### src/rtl/dft_jig_tester.sv
// ============================================================================
// dft_jig_tester : board DFT loopback checker (opens/shorts/stuck-lows) plus
//                  DUT slow-clock half-period measurement.
// Rev 1.0
// ============================================================================
`default_nettype none

module dft_jig_tester #(
  parameter int NUM_PAIRS       = 11,
  parameter int SETTLE_CYCLES   = 48,
  parameter int EXP_HALF_PERIOD = 1000001,
  parameter int HALF_PERIOD_TOL = 1000,
  parameter int EDGE_TIMEOUT    = 4000000
) (
  input  logic                 clk_48mhz,
  input  logic                 rst_n,
  input  logic                 start,
  output logic [NUM_PAIRS-1:0] stim_oe,
  input  logic [NUM_PAIRS-1:0] resp_in,
  input  logic                 dut_sck_in,
  output logic                 busy,
  output logic                 done,
  output logic                 pass,
  output logic [NUM_PAIRS-1:0] pair_fail,
  output logic                 clk_fail,
  output logic [23:0]          measured_half_period
);

  localparam int                 c_KW        = (NUM_PAIRS > 1) ? $clog2(NUM_PAIRS) : 1;
  localparam logic [c_KW-1:0]    c_LAST_K    = c_KW'(NUM_PAIRS - 1);
  localparam logic [NUM_PAIRS-1:0] c_ONE     = NUM_PAIRS'(1);
  localparam logic [23:0]        c_SAT       = 24'hFFFFFF;
  localparam logic [23:0]        c_PHASE_END = 24'(SETTLE_CYCLES - 1);
  localparam logic [23:0]        c_TIMEOUT   = 24'(EDGE_TIMEOUT - 1);
  localparam logic [25:0]        c_EXP       = 26'(EXP_HALF_PERIOD);
  localparam logic [25:0]        c_TOL       = 26'(HALF_PERIOD_TOL);

  typedef enum logic [2:0] {
    S_IDLE     = 3'd0,
    S_BASELINE = 3'd1,
    S_DRIVE    = 3'd2,
    S_RELEASE  = 3'd3,
    S_CLK_SYNC = 3'd4,
    S_CLK_MEAS = 3'd5,
    S_DONE     = 3'd6
  } state_t;

  state_t               r_state;
  state_t               w_next;
  logic [23:0]          r_cnt;
  logic [c_KW-1:0]      r_k;
  logic [NUM_PAIRS-1:0] r_resp_s1, r_resp_s2;
  logic                 r_sck_s1, r_sck_s2, r_sck_prev;
  logic [NUM_PAIRS-1:0] r_stuck;
  logic [NUM_PAIRS-1:0] r_pair_fail;
  logic                 r_clk_fail;
  logic [23:0]          r_meas;

  logic                 w_phase_end;
  logic                 w_timeout;
  logic                 w_edge;
  logic                 w_start_run;
  logic [NUM_PAIRS-1:0] w_onehot;
  logic [NUM_PAIRS-1:0] w_open;
  logic [NUM_PAIRS-1:0] w_short;
  logic [23:0]          w_meas;
  logic                 w_out_tol;

  assign w_phase_end = (r_cnt == c_PHASE_END);
  assign w_timeout   = (r_cnt == c_TIMEOUT);
  assign w_edge      = r_sck_s2 ^ r_sck_prev;
  assign w_start_run = start && ((r_state == S_IDLE) || (r_state == S_DONE));
  assign w_onehot    = c_ONE << r_k;
  assign w_open      = w_onehot & r_resp_s2;
  // Pins already stuck low at baseline are not evidence of a short.
  assign w_short     = ~r_resp_s2 & ~w_onehot & ~r_stuck;
  assign w_meas      = (r_cnt == c_SAT) ? c_SAT : r_cnt + 24'd1;
  assign w_out_tol   = ({2'b00, w_meas} > c_EXP + c_TOL) ||
                       ({2'b00, w_meas} + c_TOL < c_EXP);

  always_ff @(posedge clk_48mhz or negedge rst_n) begin
    if (!rst_n) begin
      r_state <= S_IDLE;
    end else begin
      r_state <= w_next;
    end
  end

  always_comb begin
    w_next               = r_state;
    busy                 = 1'b0;
    done                 = 1'b0;
    pass                 = 1'b0;
    stim_oe              = '0;
    pair_fail            = r_pair_fail;
    clk_fail             = r_clk_fail;
    measured_half_period = r_meas;
    case (r_state)
      S_IDLE: begin
        if (start) w_next = S_BASELINE;
      end
      S_BASELINE: begin
        busy = 1'b1;
        if (w_phase_end) w_next = S_DRIVE;
      end
      S_DRIVE: begin
        busy    = 1'b1;
        stim_oe = w_onehot;
        if (w_phase_end) w_next = S_RELEASE;
      end
      S_RELEASE: begin
        busy = 1'b1;
        if (w_phase_end) w_next = (r_k == c_LAST_K) ? S_CLK_SYNC : S_DRIVE;
      end
      S_CLK_SYNC: begin
        busy = 1'b1;
        if (w_edge) w_next = S_CLK_MEAS;
        else if (w_timeout) w_next = S_DONE;
      end
      S_CLK_MEAS: begin
        busy = 1'b1;
        if (w_edge || w_timeout) w_next = S_DONE;
      end
      S_DONE: begin
        done = 1'b1;
        pass = (r_pair_fail == '0) && !r_clk_fail;
        if (start) w_next = S_BASELINE;
      end
      default: w_next = S_IDLE;
    endcase
  end

  always_ff @(posedge clk_48mhz or negedge rst_n) begin
    if (!rst_n) begin
      r_resp_s1   <= '0;
      r_resp_s2   <= '0;
      r_sck_s1    <= 1'b0;
      r_sck_s2    <= 1'b0;
      r_sck_prev  <= 1'b0;
      r_cnt       <= '0;
      r_k         <= '0;
      r_stuck     <= '0;
      r_pair_fail <= '0;
      r_clk_fail  <= 1'b0;
      r_meas      <= '0;
    end else begin
      r_resp_s1  <= resp_in;
      r_resp_s2  <= r_resp_s1;
      r_sck_s1   <= dut_sck_in;
      r_sck_s2   <= r_sck_s1;
      r_sck_prev <= r_sck_s2;

      // Every phase entry is a state change, so this reloads the counter.
      if (w_next != r_state) r_cnt <= '0;
      else if (r_cnt != c_SAT) r_cnt <= r_cnt + 24'd1;

      if (w_start_run) begin
        r_k         <= '0;
        r_stuck     <= '0;
        r_pair_fail <= '0;
        r_clk_fail  <= 1'b0;
        r_meas      <= '0;
      end

      case (r_state)
        S_BASELINE: begin
          if (w_phase_end) begin
            r_stuck     <= ~r_resp_s2;
            r_pair_fail <= r_pair_fail | ~r_resp_s2;
          end
        end
        S_DRIVE: begin
          if (w_phase_end)
            r_pair_fail <= r_pair_fail | w_open | w_short |
                           ((w_short != '0) ? w_onehot : '0);
        end
        S_RELEASE: begin
          if (w_phase_end && (r_k != c_LAST_K)) r_k <= r_k + 1'b1;
        end
        S_CLK_SYNC: begin
          if (!w_edge && w_timeout) begin
            r_clk_fail <= 1'b1;
            r_meas     <= c_SAT;
          end
        end
        S_CLK_MEAS: begin
          if (w_edge) begin
            r_meas     <= w_meas;
            r_clk_fail <= w_out_tol;
          end else if (w_timeout) begin
            r_clk_fail <= 1'b1;
            r_meas     <= c_SAT;
          end
        end
        default: ;
      endcase
    end
  end

endmodule

`default_nettype wire

### config.mk
export PLATFORM = ihp-sg13g2
export DESIGN_NAME = dft_jig_tester
export DESIGN_NICKNAME = d
export VERILOG_FILES = /design/src/rtl/dft_jig_tester.sv
export SDC_FILE = /design/constraint.sdc
export NUM_CORES = 1
export LEC_CHECK = 0
export BUFFER_PORTS_ARGS = -buffer_cell sg13g2_buf_2
export CAP_MARGIN = 0
export CORE_ASPECT_RATIO = 0.9
export CORE_MARGIN = 20
export CORE_UTILIZATION = 49
export DETAILED_ROUTE_END_ITERATION = 10
export PLACE_DENSITY_LB_ADDON = 0.1
export SLEW_MARGIN = 15
export SYNTH_ARGS = -nofsm -noshare
export SYNTH_HDL_FRONTEND = slang
export SYNTH_SLANG_ARGS = --single-unit
### constraint.sdc
create_clock -name clk_48mhz -period 3.85 [get_ports clk_48mhz]
set_input_delay 0.5775 -clock clk_48mhz [delete_from_list [all_inputs] [get_ports clk_48mhz]]
set_output_delay 0.5775 -clock clk_48mhz [all_outputs]
set_load 0.02 [all_outputs]
## Word-level counts from Yosys, hierarchy flattened

Cells that the tools add are included.

| word-level totals | value |
|---|---|
| word-level logic and storage cells | 94 |
| flip-flop bits (word level) | 103 |
| input port bits | 15 |
| output and inout port bits | 50 |

| cells by class | value |
|---|---|
| mux-type cells | 37 |
| add/subtract/negate cells | 3 |
| reductions and logical operators | 15 |
| bitwise logic cells | 11 |
| shift operators | 1 |
| eq/ne operators | 13 |
| magnitude comparators | 2 |

Operators with widths:

| kind | count |
|---|---|
| 2-to-1 mux 24 bit | 7 |
| 2-to-1 mux 11 bit | 8 |
| one-hot mux 24 bit (2 select lines) | 1 |
| bitwise OR 11 bit | 4 |
| bitwise AND 11 bit | 3 |
| NOT 11 bit | 3 |
| adder 24 x 10 -> 25 bit (second input constant) | 1 |
| < comparator 25 x 20 -> 1 bit (second input constant) | 1 |
| adder 24 x 1 -> 24 bit (second input constant) | 1 |
| equality test 24 x 22 -> 1 bit (second input constant) | 1 |
| equality test 24 bit (second input constant) | 1 |
| equality test 24 x 6 -> 1 bit (second input constant) | 1 |
| > comparator 24 x 20 -> 1 bit (second input constant) | 1 |
| 2-to-1 mux 3 bit | 8 |
| inequality test 24 bit (second input constant) | 1 |
| one-hot mux 11 bit (2 select lines) | 1 |
| one-hot mux 3 bit (6 select lines) | 1 |
| 2-to-1 mux 4 bit | 3 |
| logical NOT 11 bit | 1 |
| nonzero test 11 bit | 1 |
| << shifter 1 x 4 -> 11 bit (first input constant) | 1 |
| equality test 3 bit (second input constant) | 3 |
| 2-to-1 mux 1 bit | 7 |
| equality test 3 x 2 -> 1 bit (second input constant) | 2 |
| other kinds (14) | 20 |

## Logic depth before layout (Yosys ltp)

Gate-level depths: netlist of run 1.

| depth | value |
|---|---|
| depth in word-level cells | 9 |
| depth in mapped cells | 11 |
| mapped depth without buffers | 7 |

## Least setup slack after synthesis of run 1

No wires, ideal clock.

| timing | value |
|---|---|
| kind | input-to-reg |
| start point | input port start |
| end point | register r_clk_fail (netlist: clk_fail) |
| library setup time | 0.125 ns |
| required time | 3.725 ns |
| path buffers | 1 |
| arrival time | 1.390 ns |
| stages on the path | 8 |
| setup slack | 2.335 ns |
| cell sequence | inv_1 or4_1 buf_1 and2_1 a21oi_1 nand4_1 nor4_1 a21oi_1 |

| between the ends | value |
|---|---|
| word-level cells in the longest chain between the ends | 5 |
| elaborated cells on any way between the ends | 6 |
| those cells by class | mux (5); reduce/logical (1) |

Ends and longest elaborated chain:

| what | line | source |
|---|---|---|
| start, declared | 17 | `input logic start,` |
| logical AND 1 bit (*) | 72 | `assign w_start_run = start && ((r_state == S_IDLE) \|\| (r_state == S_DONE));` |
| 2-to-1 mux 1 bit (*) | 157 | `if (w_start_run) begin` |
| 2-to-1 mux 1 bit | 190 | `end else if (w_timeout) begin` |
| 2-to-1 mux 1 bit | 187 | `if (w_edge) begin` |
| one-hot mux 1 bit (2 select lines) (*) | 165 | `case (r_state)` |
| end signal, assigned | 189 | `r_clk_fail <= w_out_tol;` |
| end, declared | 56 | `logic r_clk_fail;` |

Mark *: on every way between the ends. The rest lies on a longest branch, timed or not.
A chain may end at the register's enable or synchronous reset.

## Final worst setup path of run 1

| timing | value |
|---|---|
| start point | register r_cnt[0] |
| end point | register r_cnt[17] |

| between the ends | value |
|---|---|
| word-level cells in the longest chain between the ends | 6 |
| elaborated cells on any way between the ends | 16 |
| those cells by class | add/sub (1); eq/ne (4); mux (9); reduce/logical (2) |

Ends and longest elaborated chain:

| what | line | source |
|---|---|---|
| start, declared | 50 | `logic [23:0] r_cnt;` |
| start signal, assigned | 155 | `else if (r_cnt != c_SAT) r_cnt <= r_cnt + 24'd1;` |
| equality test 24 x 22 -> 1 bit | 70 | `assign w_timeout = (r_cnt == c_TIMEOUT);` |
| 2-to-1 mux 3 bit or logical OR 1 bit (tied branches) | 118, 122 |  |
| 2-to-1 mux 3 bit (on tied branches) | 117, 122 |  |
| one-hot mux 3 bit (6 select lines) | 98 | `case (r_state)` |
| inequality test 3 bit | 154 | `if (w_next != r_state) r_cnt <= '0;` |
| 2-to-1 mux 24 bit or nonzero test 2 bit (tied branches) | -- |  |

Parallel ways exist; a longest one is shown, timed or not. The select of a mux whose other input is x is not followed.

==> metrics.yaml, run 1 <==
status: "finished with violations"
failed_checks: "max-fanout violations"
arrival_ns: 2.26
synth_comb_area_leader: "simple AND/OR/NAND/NOR gates"
final_cells: 689
io_buffers: 64
yosys.area.top_type: "dfrbpq_1"
grt_pass1_vias: 4641
die_h_um: 175
nNetsFinal: 697
ios: 65
clockPowerShare: 0.270
die-area_sq_mm: 0.0333
route.detailed.drc: 0
p_sw_w: 0.000845
rsz0062_at_grt: "false"
taps: 0
power_density_mw_per_mm2: 317
core_area_sq_mm: 0.0198
cts_tree: "built"
layout-drive-gt1-share: 0.131
max_stage_delay_ns: 0.33
fmax_mhz: 479
cts_sinks: 103
h-tree-depth: 4
finalWeightedCongestion: 0.504
dr.pass1.iters: 4
area_delta_synth_final_pct: 11.0
timing.setup.tns_ns: 0
synth.cell_area_sq_mm: 0.00996
die_x_um: 190
synthTopCellsByCount: "103 x dfrbpq_1, 77 x nand2_1, 72 x o21ai_1"
ys_ff_latch: 103
antenna_cells: 0
max-slew-margin-rel: 0.821
drt_wl_total_um: 19600
hold_path_class: "flop to flop"
grt_remaining_overflow: 0
synth_area_leaders: "dfrbpq_1 51%, o21ai_1 6.6%, nand2_1 5.6%"
initialDrtViolationCount: 151
cts_buffer_depth: 2
startpoint_type: "flop"
cts_root_buf: "buf_8"
post-synth-top-area-fraction: 0.507
dp_hpwl_um: 15400
viasPerCell: 6.51
metal4_length_um: 456
muxShareOfSynthArea: 0.0169
worstPathRequired_ns: 4.02
finalCritPeriodShare: 0.543
holdBufCountCts: 0
synth_xor_area_frac: 0.0306
hold_viol_final: 0
cts_setup_buffers: 0
p_int_w: 0.00266
peakVddDrop_mv: 3.34
cp_slowest_cell: "nor4_2"
leakage_nw: 610
yosysSeqAreaShare: 0.507
crit_family: "simple AND/OR/NAND/NOR gates"
syn_nets: 620
drv_fanout: 1
wire_per_inst_um: 28.4
antenna_found_initial: 0
cts_resized: 0
via_count: 4485
end_kind: "flop"
synth_cell_types: 36
dpl.cell_count: 663
yosys.area_share.simple: 0.229
drtAntennaViolNets: 0
grt_max_degree: 17
yosysWarnings: 1
grt_pass1_wl_um: 30800
route.metal3.wl_um: 9770
metal2_length_um: 9340
grt_usage: 0.0795
tightest_slew_ns: 0.449
synth_area_per_cell_sq_um: 16.5
fp-row-count: 35
maxCapViolations: 0
ys_dominant_reg_cell: "dfrbpq_1"
min_period_ns: 2.09
path_buf_inv: 3
skew_ns: 0.0127
clk_pin_slew_ns: 0.03
cp_max_fo: 8
p_comb_frac: 0.193
worstSetupPathType: "flop to flop"
worst_path_most_repeated_cell: "buf_1"
initial_core_util: 0.503
power_frac_seq: 0.537
synth-compound-area-share: 0.150
yosysMostFrequentCell: "dfrbpq_1"
swShare: 0.241
cts_buffers: 17
finalMaxSlewViolations: 0
clock_latency_ns: 0.30
syn_inst: 605
crit_chain: "and3_1, buf_1, nand2_1, nor4_2, mux2_2, mux4_1, buf_1, buf_1, nor3_1"
finalSetupViolCount: 0
==> path summary, 6_finish.rpt <==
| path | from | end | slack [ns] | cells after the start |
|---|---|---|---|---|
| min in group asynchronous | rst_n | r_resp_s1[0]$_DFF_PN0_ | 0.49 | 1 |
| max | r_cnt[0]$_DFFE_PN0P_ | r_cnt[17]$_DFFE_PN0P_ | 1.76 | 9 |
| max reg2reg | r_cnt[0]$_DFFE_PN0P_ | r_cnt[17]$_DFFE_PN0P_ | 1.76 | 9 |
| max in group asynchronous | rst_n | r_cnt[2]$_DFFE_PN0P_ | 2.56 | 4 |
| min | r_resp_s1[5]$_DFF_PN0_ | r_resp_s2[5]$_DFF_PN0_ | 0.19 | 0 |
| min reg2reg | r_resp_s1[5]$_DFF_PN0_ | r_resp_s2[5]$_DFF_PN0_ | 0.19 | 0 |
==> worst register-to-register path, stage delays in order, from the launching register on <==
cell	delay, ns
dfrbpq_1	0.24
and3_1	0.17
buf_1	0.16
nand2_1	0.15
nor4_2	0.33
mux2_2	0.20
mux4_1	0.24
buf_1	0.19
buf_1	0.20
nor3_1	0.08
==> cell type report <==
class | instances | area [sq um]
clock buffer | 17 | 749
clock inverter | 9 | 49.0
fill | 1106 | 8760
inverter | 8 | 43.5
multi-input combinational | 441 | 4250
sequential | 103 | 5050
timing repair buffer | 111 | 922
==> kinds of logic after synthesis <==
logic type / Yosys count
simple gates: 257
compound gates: 155
flops: 103
buf+inv: 61
xor+xnor: 21
mux: 8
==> per-layer routing <==
metal   share of wire  global-route usage
Metal3           0.50               0.142
Metal5              0                   0
Metal2           0.48               0.178
Metal4          0.023             0.00107
==> cell usage in the layout, fill, tap and decap left out, types with 7 or more instances in the layout <==
master      n
or2_1      13
inv_1      17
nor2b_1    12
xnor2_1    11
a22oi_1    13
xor2_1     10
nor2_1     41
a21o_1     13
and3_1      7
nand4_1    13
dfrbpq_1  103
nand3_1    28
nand2b_1    8
buf_16     16
nor4_1      9
a21oi_1    54
buf_1      47
and2_1     24
buf_2      64
nor3_1     10
o21ai_1    72
nand2_1    77
==> power by group through the flow <==
stage / Combinational, W / Clock, W / Sequential [W]
final: 0.000676 / 0.000945 / 0.00188
after floorplan: 0.000528 / 0 / 0.00188
after detailed placement: 0.000671 / 0 / 0.00190
after global routing: 0.000749 / 0.000998 / 0.00190
after global placement: 0.000664 / 0 / 0.00189
after CTS: 0.000676 / 0.000960 / 0.00188
==> per-stage QoR <==
step                      hold WS (ns)  utilization  power [W]  setup WS (ns)  area [sq um]
after global placement           0.184        0.518    0.00256           1.88         10300
after global routing             0.192        0.558    0.00365           1.57         11100
after floorplan                  0.184            -    0.00241           2.33          9960
after CTS                        0.191        0.558    0.00352           1.75         11100
after detailed placement         0.184        0.518    0.00257           1.77         10300
final                            0.191        0.558    0.00350           1.76         11100
==> state kept, by name, indices dropped and copies added, names as in the netlist <==
signal                cells
r_stuck                  11
r_k                       4
r_sck_s2                  1
pair_fail                11
clk_fail                  1
r_sck_prev                1
r_state                   3
r_resp_s2                11
r_cnt                    24
measured_half_period     24
r_sck_s1                  1
r_resp_s1                11
No activity file was read; power rests on OpenSTA's default activity.
==> run 2: changes to the inputs <==
==> constraint.sdc (replaced) <==
create_clock -name clk_48mhz -period 2.2 [get_ports clk_48mhz]
set_input_delay 0.33 -clock clk_48mhz [delete_from_list [all_inputs] [get_ports clk_48mhz]]
set_output_delay 0.33 -clock clk_48mhz [all_outputs]
set_load 0.02 [all_outputs]
==> run 2 against run 1 <==
  * The run still ends with max-fanout violations unresolved
  * First-iteration DRC count is 31% higher
  * Sequential power is 76% higher
  * Largest power group unchanged
  * Critical path type unchanged
  * Cell area is 0.56% higher
  * Flip-flop and latch count stayed put
  * Final cell count is 1.2% higher
  * Non-clock buffer count is 8 higher
  * Power is 76% higher
  * Combinational power is 73% higher
  * Largest cell class unchanged
  * Critical endpoint is now measured_half_period[21]$_DFF_PN0_
  * Worst hold slack worse by 0.073 ns
==> metrics.yaml, run 2 (synthesized netlist as in run 1, its figures left out) <==
status: "finished with violations"  # unchanged
failed_checks: "max-fanout violations"  # unchanged
area_delta_synth_final_pct: 11.6  # was 11.0%
cts_setup_buffers: 0  # unchanged
finalSetupViolCount: 0  # unchanged
crit_path_start: "r_cnt[0]$_DFFE_PN0P_"  # unchanged
layout_setup_ws_ns: 0.272  # was 1.76 ns
tightest_slew_ns: 0.377  # was 0.449 ns
final_common_cell: "dfrbpq_1"  # unchanged
power_density_mw_per_mm2: 553  # was 317 mW/mm^2
cts_buffers: 17  # unchanged
antenna_found_initial: 0  # unchanged
cp_max_fo: 8  # unchanged
ios: 65  # unchanged
route.detailed.drc: 0  # unchanged
drtAntennaViolNets: 0  # unchanged
layout-drive-gt1-share: 0.132  # was 0.131
dpl.cell_count: 671  # was 663
crit_chain: "and3_1, buf_1, nand3_1, or3_2, a21oi_1, buf_2, a21o_1, o21ai_1, nand2_1"  # was and3_1, buf_1, nand2_1, nor4_2, mux2_2, mux4_1, buf_1, buf_1, nor3_1
crit_family: "simple AND/OR/NAND/NOR gates"  # unchanged
cp_num_cells: 9  # unchanged
finalWeightedCongestion: 0.519  # was 0.504
rrSetupSlack_ns: 0.27  # was 1.76 ns
rsz0062_at_grt: "false"  # unchanged
holdBufCountCts: 0  # unchanged
min_period_ns: 1.93  # was 2.09 ns
hold_viol_final: 0  # unchanged
die-area_sq_mm: 0.0333  # unchanged
clk_pin_slew_ns: 0.03  # about the same
max-slew-margin-rel: 0.850  # was 0.821
initial_core_util: 0.503  # unchanged
peakVddDrop_mv: 5.43  # was 3.34 mV
dp_hpwl_um: 15600  # was 15400 um
viasPerCell: 6.52  # was 6.51
taps: 0  # unchanged
fmax_mhz: 519  # was 479 MHz
worstSetupPathType: "flop to flop"  # unchanged
worstPathRequired_ns: 2.38  # was 4.02 ns
end_kind: "flop"  # unchanged
via_count: 4541  # was 4485
whs_path_depth: 1  # was 0
maxCapViolations: 0  # unchanged
initialDrtViolationCount: 198  # was 151
arrival_ns: 2.11  # was 2.26 ns
max_stage_delay_ns: 0.32  # was 0.33 ns
cts_buffer_depth: 2  # unchanged
layout_common_cells: "103 x dfrbpq_1, 77 x nand2_1, 72 x o21ai_1, 66 x buf_2, 54 x a21oi_1"  # was 103 x dfrbpq_1, 77 x nand2_1, 72 x o21ai_1, 64 x buf_2, 54 x a21oi_1
skew_ns: 0.00874  # was 0.0127 ns
cts_resized: 0  # unchanged
cts_root_buf: "buf_8"  # unchanged
placed_area_sq_mm: 0.0103  # about the same
finalCritPeriodShare: 0.876  # was 0.543
cp_slowest_cell: "a21oi_1"  # was nor4_2
post-place-ws_ns: 0.298  # was 1.77 ns
h-tree-depth: 4  # unchanged
die_x_um: 190  # unchanged
cts_tree: "built"  # unchanged
path_buf_inv: 2  # was 3
drt_wl_total_um: 19900  # was 19600 um
endpoint: "measured_half_period[21]$_DFF_PN0_"  # was r_cnt[17]$_DFFE_PN0P_
r2r_start: "r_cnt[0]$_DFFE_PN0P_"  # unchanged
worst_r2r_endpoint: "measured_half_period[21]$_DFF_PN0_"  # was r_cnt[17]$_DFFE_PN0P_
finalMaxSlewViolations: 0  # unchanged
reg2regPathDepth: 9  # unchanged
grt_pass1_wl_um: 31400  # was 30800 um
startpoint_type: "flop"  # unchanged
leakage_nw: 608  # was 610 nW
clock_latency_ns: 0.30  # about the same
fin_area_sq_mm: 0.0111  # about the same
grt_remaining_overflow: 0  # unchanged
die_h_um: 175  # unchanged
cts_sinks: 103  # unchanged
io_buffers: 64  # unchanged
grt_usage: 0.0815  # was 0.0795
fp-row-count: 35  # unchanged
timing.setup.tns_ns: 0  # unchanged
dr.pass1.iters: 4  # unchanged
fill_cells: 1096  # was 1106
nNetsFinal: 705  # was 697
drv_fanout: 1  # unchanged
final_cells: 697  # was 689
antenna_cells: 0  # unchanged
core_area_sq_mm: 0.0198  # unchanged
hold_path_class: "input pin to flop"  # was flop to flop
grt_max_degree: 17  # unchanged
wire_per_inst_um: 28.5  # was 28.4 um
grt_pass1_vias: 4721  # was 4641
-- run 2: cell count changes in the layout (fill, tap and decap cells not counted) --
cell,change
buf_1,+6
buf_2,+2
-- run 2: stage by stage --
stage | util | hold WS (ns) | total power (W)
6_report | 0.561 | 0.118 | 0.00615
5_1_grt | 0.561 | 0.0773 | 0.00642
4_1_cts | 0.561 | 0.0957 | 0.00618
3_5_place_dp | 0.521 | 0.184 | 0.00450
3_3_place_gp | 0.521 | 0.184 | 0.00448
2_1_floorplan | - | 0.184 | 0.00422
-- run 2: worst reg2reg max path: cells and delay by family (launching register included) --
kind                   cells  stage delay [ns]
DFF                        1             0.25
AOI/OAI and AO/OA          3             0.47
and+or+nand+nor            4             0.74
buffers and inverters      2             0.37
-- run 2: layer usage --
layer	GRT usage	routed length, um	share of wire
Metal5	0	0	0
Metal4	0.00134	347	0.017
Metal3	0.145	9960	0.50
Metal2	0.184	9580	0.48
-- run 2: how the worst min path moves through the flow --
stage,start,end,slack [ns]
after floorplan,r_resp_s1[0]$_DFF_PN0_,r_resp_s2[0]$_DFF_PN0_,0.18
after global placement,r_resp_s1[3]$_DFF_PN0_,r_resp_s2[3]$_DFF_PN0_,0.18
after detailed placement,r_resp_s1[1]$_DFF_PN0_,r_resp_s2[1]$_DFF_PN0_,0.18
after CTS,resp_in[2],r_resp_s1[2]$_DFF_PN0_,0.1
after global routing,resp_in[2],r_resp_s1[2]$_DFF_PN0_,0.08
final,resp_in[7],r_resp_s1[7]$_DFF_PN0_,0.12
-- run 2: layout make-up --
type	instances	area [sq um]	share of cell area
sequential	103	5050	0.454
multi-input combinational	441	4250	0.382
timing repair buffer	119	983	0.0884
clock buffer	17	749	0.0674
clock inverter	9	49.0	0.00441
inverter	8	43.5	0.00392
-- run 2: power breakdown --
part	switching, W	internal, W
Clock	0.000566	0.00110
Combinational	0.000689	0.000483
Sequential	0.000245	0.00307
==> run 3: changes to the inputs <==
--- a/config.mk
+++ b/config.mk
@@ -10,9 +10,10 @@
 export CORE_ASPECT_RATIO = 0.9
 export CORE_MARGIN = 20
 export CORE_UTILIZATION = 49
+export CTS_BUF_LIST = sg13g2_buf_8
 export DETAILED_ROUTE_END_ITERATION = 10
 export PLACE_DENSITY_LB_ADDON = 0.1
-export SLEW_MARGIN = 15
+export SLEW_MARGIN = 20
 export SYNTH_ARGS = -nofsm -noshare
 export SYNTH_HDL_FRONTEND = slang
 export SYNTH_SLANG_ARGS = --single-unit
==> run 3 against run 2 <==
  * The run still ends with max-fanout violations unresolved
  * Combinational power hardly changed
  * Global-route usage is 0.12 points lower
  * Highest routed layer unchanged
  * Register-to-register slack hardly changed
  * Setup slack better by 0.012 ns
  * Final cell count stayed put
  * Utilization is 1.8 points lower
  * Non-clock buffer count stayed put
  * Routed wire length is 1.1% lower
  * Count of clock-buffer cells in the layout stayed put
==> metrics.yaml, run 3 (synthesized netlist as in run 1, its figures left out) <==
taps: 0  # unchanged
failed_checks: "max-fanout violations"  # unchanged
fmax_mhz: 522  # was 519 MHz
wire_per_inst_um: 28.2  # was 28.5 um
arrival_ns: 2.03  # was 2.11 ns
crit_family: "simple AND/OR/NAND/NOR gates"  # unchanged
grt_pass1_vias: 4701  # was 4721
finalWeightedCongestion: 0.519  # unchanged
grt_usage: 0.0802  # was 0.0815
worst_r2r_endpoint: "measured_half_period[21]$_DFF_PN0_"  # unchanged
clock_latency_ns: 0.23  # was 0.30 ns
initial_core_util: 0.503  # unchanged
drtAntennaViolNets: 0  # unchanged
min-delay-start: "resp_in[0]"  # was resp_in[7]
finalSetupViolCount: 0  # unchanged
hold_viol_final: 0  # unchanged
route.detailed.drc: 0  # unchanged
cts_buffer_depth: 2  # unchanged
initialDrtViolationCount: 188  # was 198
final_common_cell: "dfrbpq_1"  # unchanged
grt_max_degree: 17  # unchanged
cts_setup_buffers: 0  # unchanged
area_delta_synth_final_pct: 8.14  # was 11.6%
worstPathRequired_ns: 2.31  # was 2.38 ns
fp-row-count: 35  # unchanged
finalCritPeriodShare: 0.871  # was 0.876
layout_common_cells: "103 x dfrbpq_1, 77 x nand2_1, 72 x o21ai_1, 66 x buf_2, 54 x a21oi_1"  # unchanged
cts_root_buf: "buf_8"  # unchanged
die_h_um: 175  # unchanged
finalMaxSlewViolations: 0  # unchanged
leakage_nw: 617  # was 608 nW
clk_pin_slew_ns: 0.03  # about the same
drt_wl_total_um: 19700  # was 19900 um
cp_num_cells: 9  # unchanged
r2r_start: "r_cnt[0]$_DFFE_PN0P_"  # unchanged
io_buffers: 64  # unchanged
peakVddDrop_mv: 5.41  # was 5.43 mV
cp_slowest_cell: "a21oi_1"  # unchanged
antenna_cells: 0  # unchanged
core_area_sq_mm: 0.0198  # unchanged
antenna_found_initial: 0  # unchanged
cts_tree: "built"  # unchanged
rrSetupSlack_ns: 0.28  # was 0.27 ns
via_count: 4541  # unchanged
path_buf_inv: 2  # unchanged
grt_pass1_wl_um: 31000  # was 31400 um
hold_end: "r_resp_s1[0]$_DFF_PN0_"  # was r_resp_s1[7]$_DFF_PN0_
layout_setup_ws_ns: 0.284  # was 0.272 ns
hold_path_class: "input pin to flop"  # unchanged
max_stage_delay_ns: 0.31  # was 0.32 ns
power_density_mw_per_mm2: 513  # was 553 mW/mm^2
min_period_ns: 1.92  # was 1.93 ns
whs_path_depth: 1  # unchanged
h-tree-depth: 4  # unchanged
fill_cells: 1125  # was 1096
ios: 65  # unchanged
worstSetupPathType: "flop to flop"  # unchanged
cp_max_fo: 8  # unchanged
end_kind: "flop"  # unchanged
max-slew-margin-rel: 0.853  # was 0.850
holdBufCountCts: 0  # unchanged
startpoint_type: "flop"  # unchanged
layout-drive-gt1-share: 0.132  # unchanged
cts_sinks: 103  # unchanged
dp_hpwl_um: 15600  # unchanged
p_total_w: 0.00552  # was 0.00615 W
rsz0062_at_grt: "false"  # unchanged
timing.setup.tns_ns: 0  # unchanged
skew_ns: 0.00860  # was 0.00874 ns
nNetsFinal: 705  # unchanged
reg2regPathDepth: 9  # unchanged
die-area_sq_mm: 0.0333  # unchanged
maxCapViolations: 0  # unchanged
cts_resized: 0  # unchanged
post-place-ws_ns: 0.298  # unchanged
grt_remaining_overflow: 0  # unchanged
tightest_slew_ns: 0.370  # was 0.377 ns
cts_buffers: 17  # unchanged
dr.pass1.iters: 4  # unchanged
status: "finished with violations"  # unchanged
drv_fanout: 1  # unchanged
die_x_um: 190  # unchanged
crit_chain: "and3_1, buf_1, nand3_1, or3_2, a21oi_1, buf_2, a21o_1, o21ai_1, nand2_1"  # unchanged
viasPerCell: 6.52  # unchanged
==> run 3: changes by cell type in the layout (fill, tap and decap cells not counted) <==
cell,before,now
buf_8,1,17
buf_16,16,0
==> run 3: layer usage <==
| layer | GRT usage | routed length (um) | vias to the layer above |
|---|---|---|---|
| Metal5 | 0 | 0 | - |
| Metal4 | 0.00161 | 549 | 0 |
| Metal3 | 0.144 | 9990 | 86 |
| Metal2 | 0.178 | 9120 | 2105 |
| Metal1 | - | - | 2350 |
==> run 3: stage by stage <==
stage | instance area, sq um | hold WS [ns] | instances | utilization
after floorplan | 9960 | 0.184 | 605 | -
after global placement | 10300 | 0.184 | 671 | 0.521
after detailed placement | 10300 | 0.184 | 671 | 0.521
after CTS | 10800 | 0.166 | 697 | 0.544
after global routing | 10800 | 0.145 | 697 | 0.544
final | 10800 | 0.186 | 697 | 0.544
==> run 3: power breakdown <==
| group | switching, W | internal, W | total [W] |
|---|---|---|---|
| Combinational | 0.000685 | 0.000483 | 0.00117 |
| Sequential | 0.000248 | 0.00306 | 0.00331 |
| Clock | 0.000465 | 0.000576 | 0.00104 |
| Total | 0.00140 | 0.00412 | 0.00552 |
==> run 3: area by class of cell <==
cell class,instances,area (sq um),share of cell area
Inverter,8,43.5,0.00404
Sequential cell,103,5050,0.468
Clock buffer,17,401,0.0372
Clock inverter,9,49.0,0.00455
Timing Repair Buffer,119,983,0.0913
Multi-Input combinational cell,441,4250,0.394
==> run 3: worst max path at each step <==
stage                              start                                 end  slack, ns
finish              r_cnt[0]$_DFFE_PN0P_  measured_half_period[21]$_DFF_PN0_       0.28
global placement    r_cnt[0]$_DFFE_PN0P_  measured_half_period[21]$_DFF_PN0_       0.38
global route        r_cnt[0]$_DFFE_PN0P_   measured_half_period[9]$_DFF_PN0_       0.11
floorplan           r_cnt[0]$_DFFE_PN0P_               r_cnt[16]$_DFFE_PN0P_       0.70
CTS                 r_cnt[0]$_DFFE_PN0P_  measured_half_period[21]$_DFF_PN0_       0.28
detailed placement  r_cnt[0]$_DFFE_PN0P_  measured_half_period[18]$_DFF_PN0_       0.30
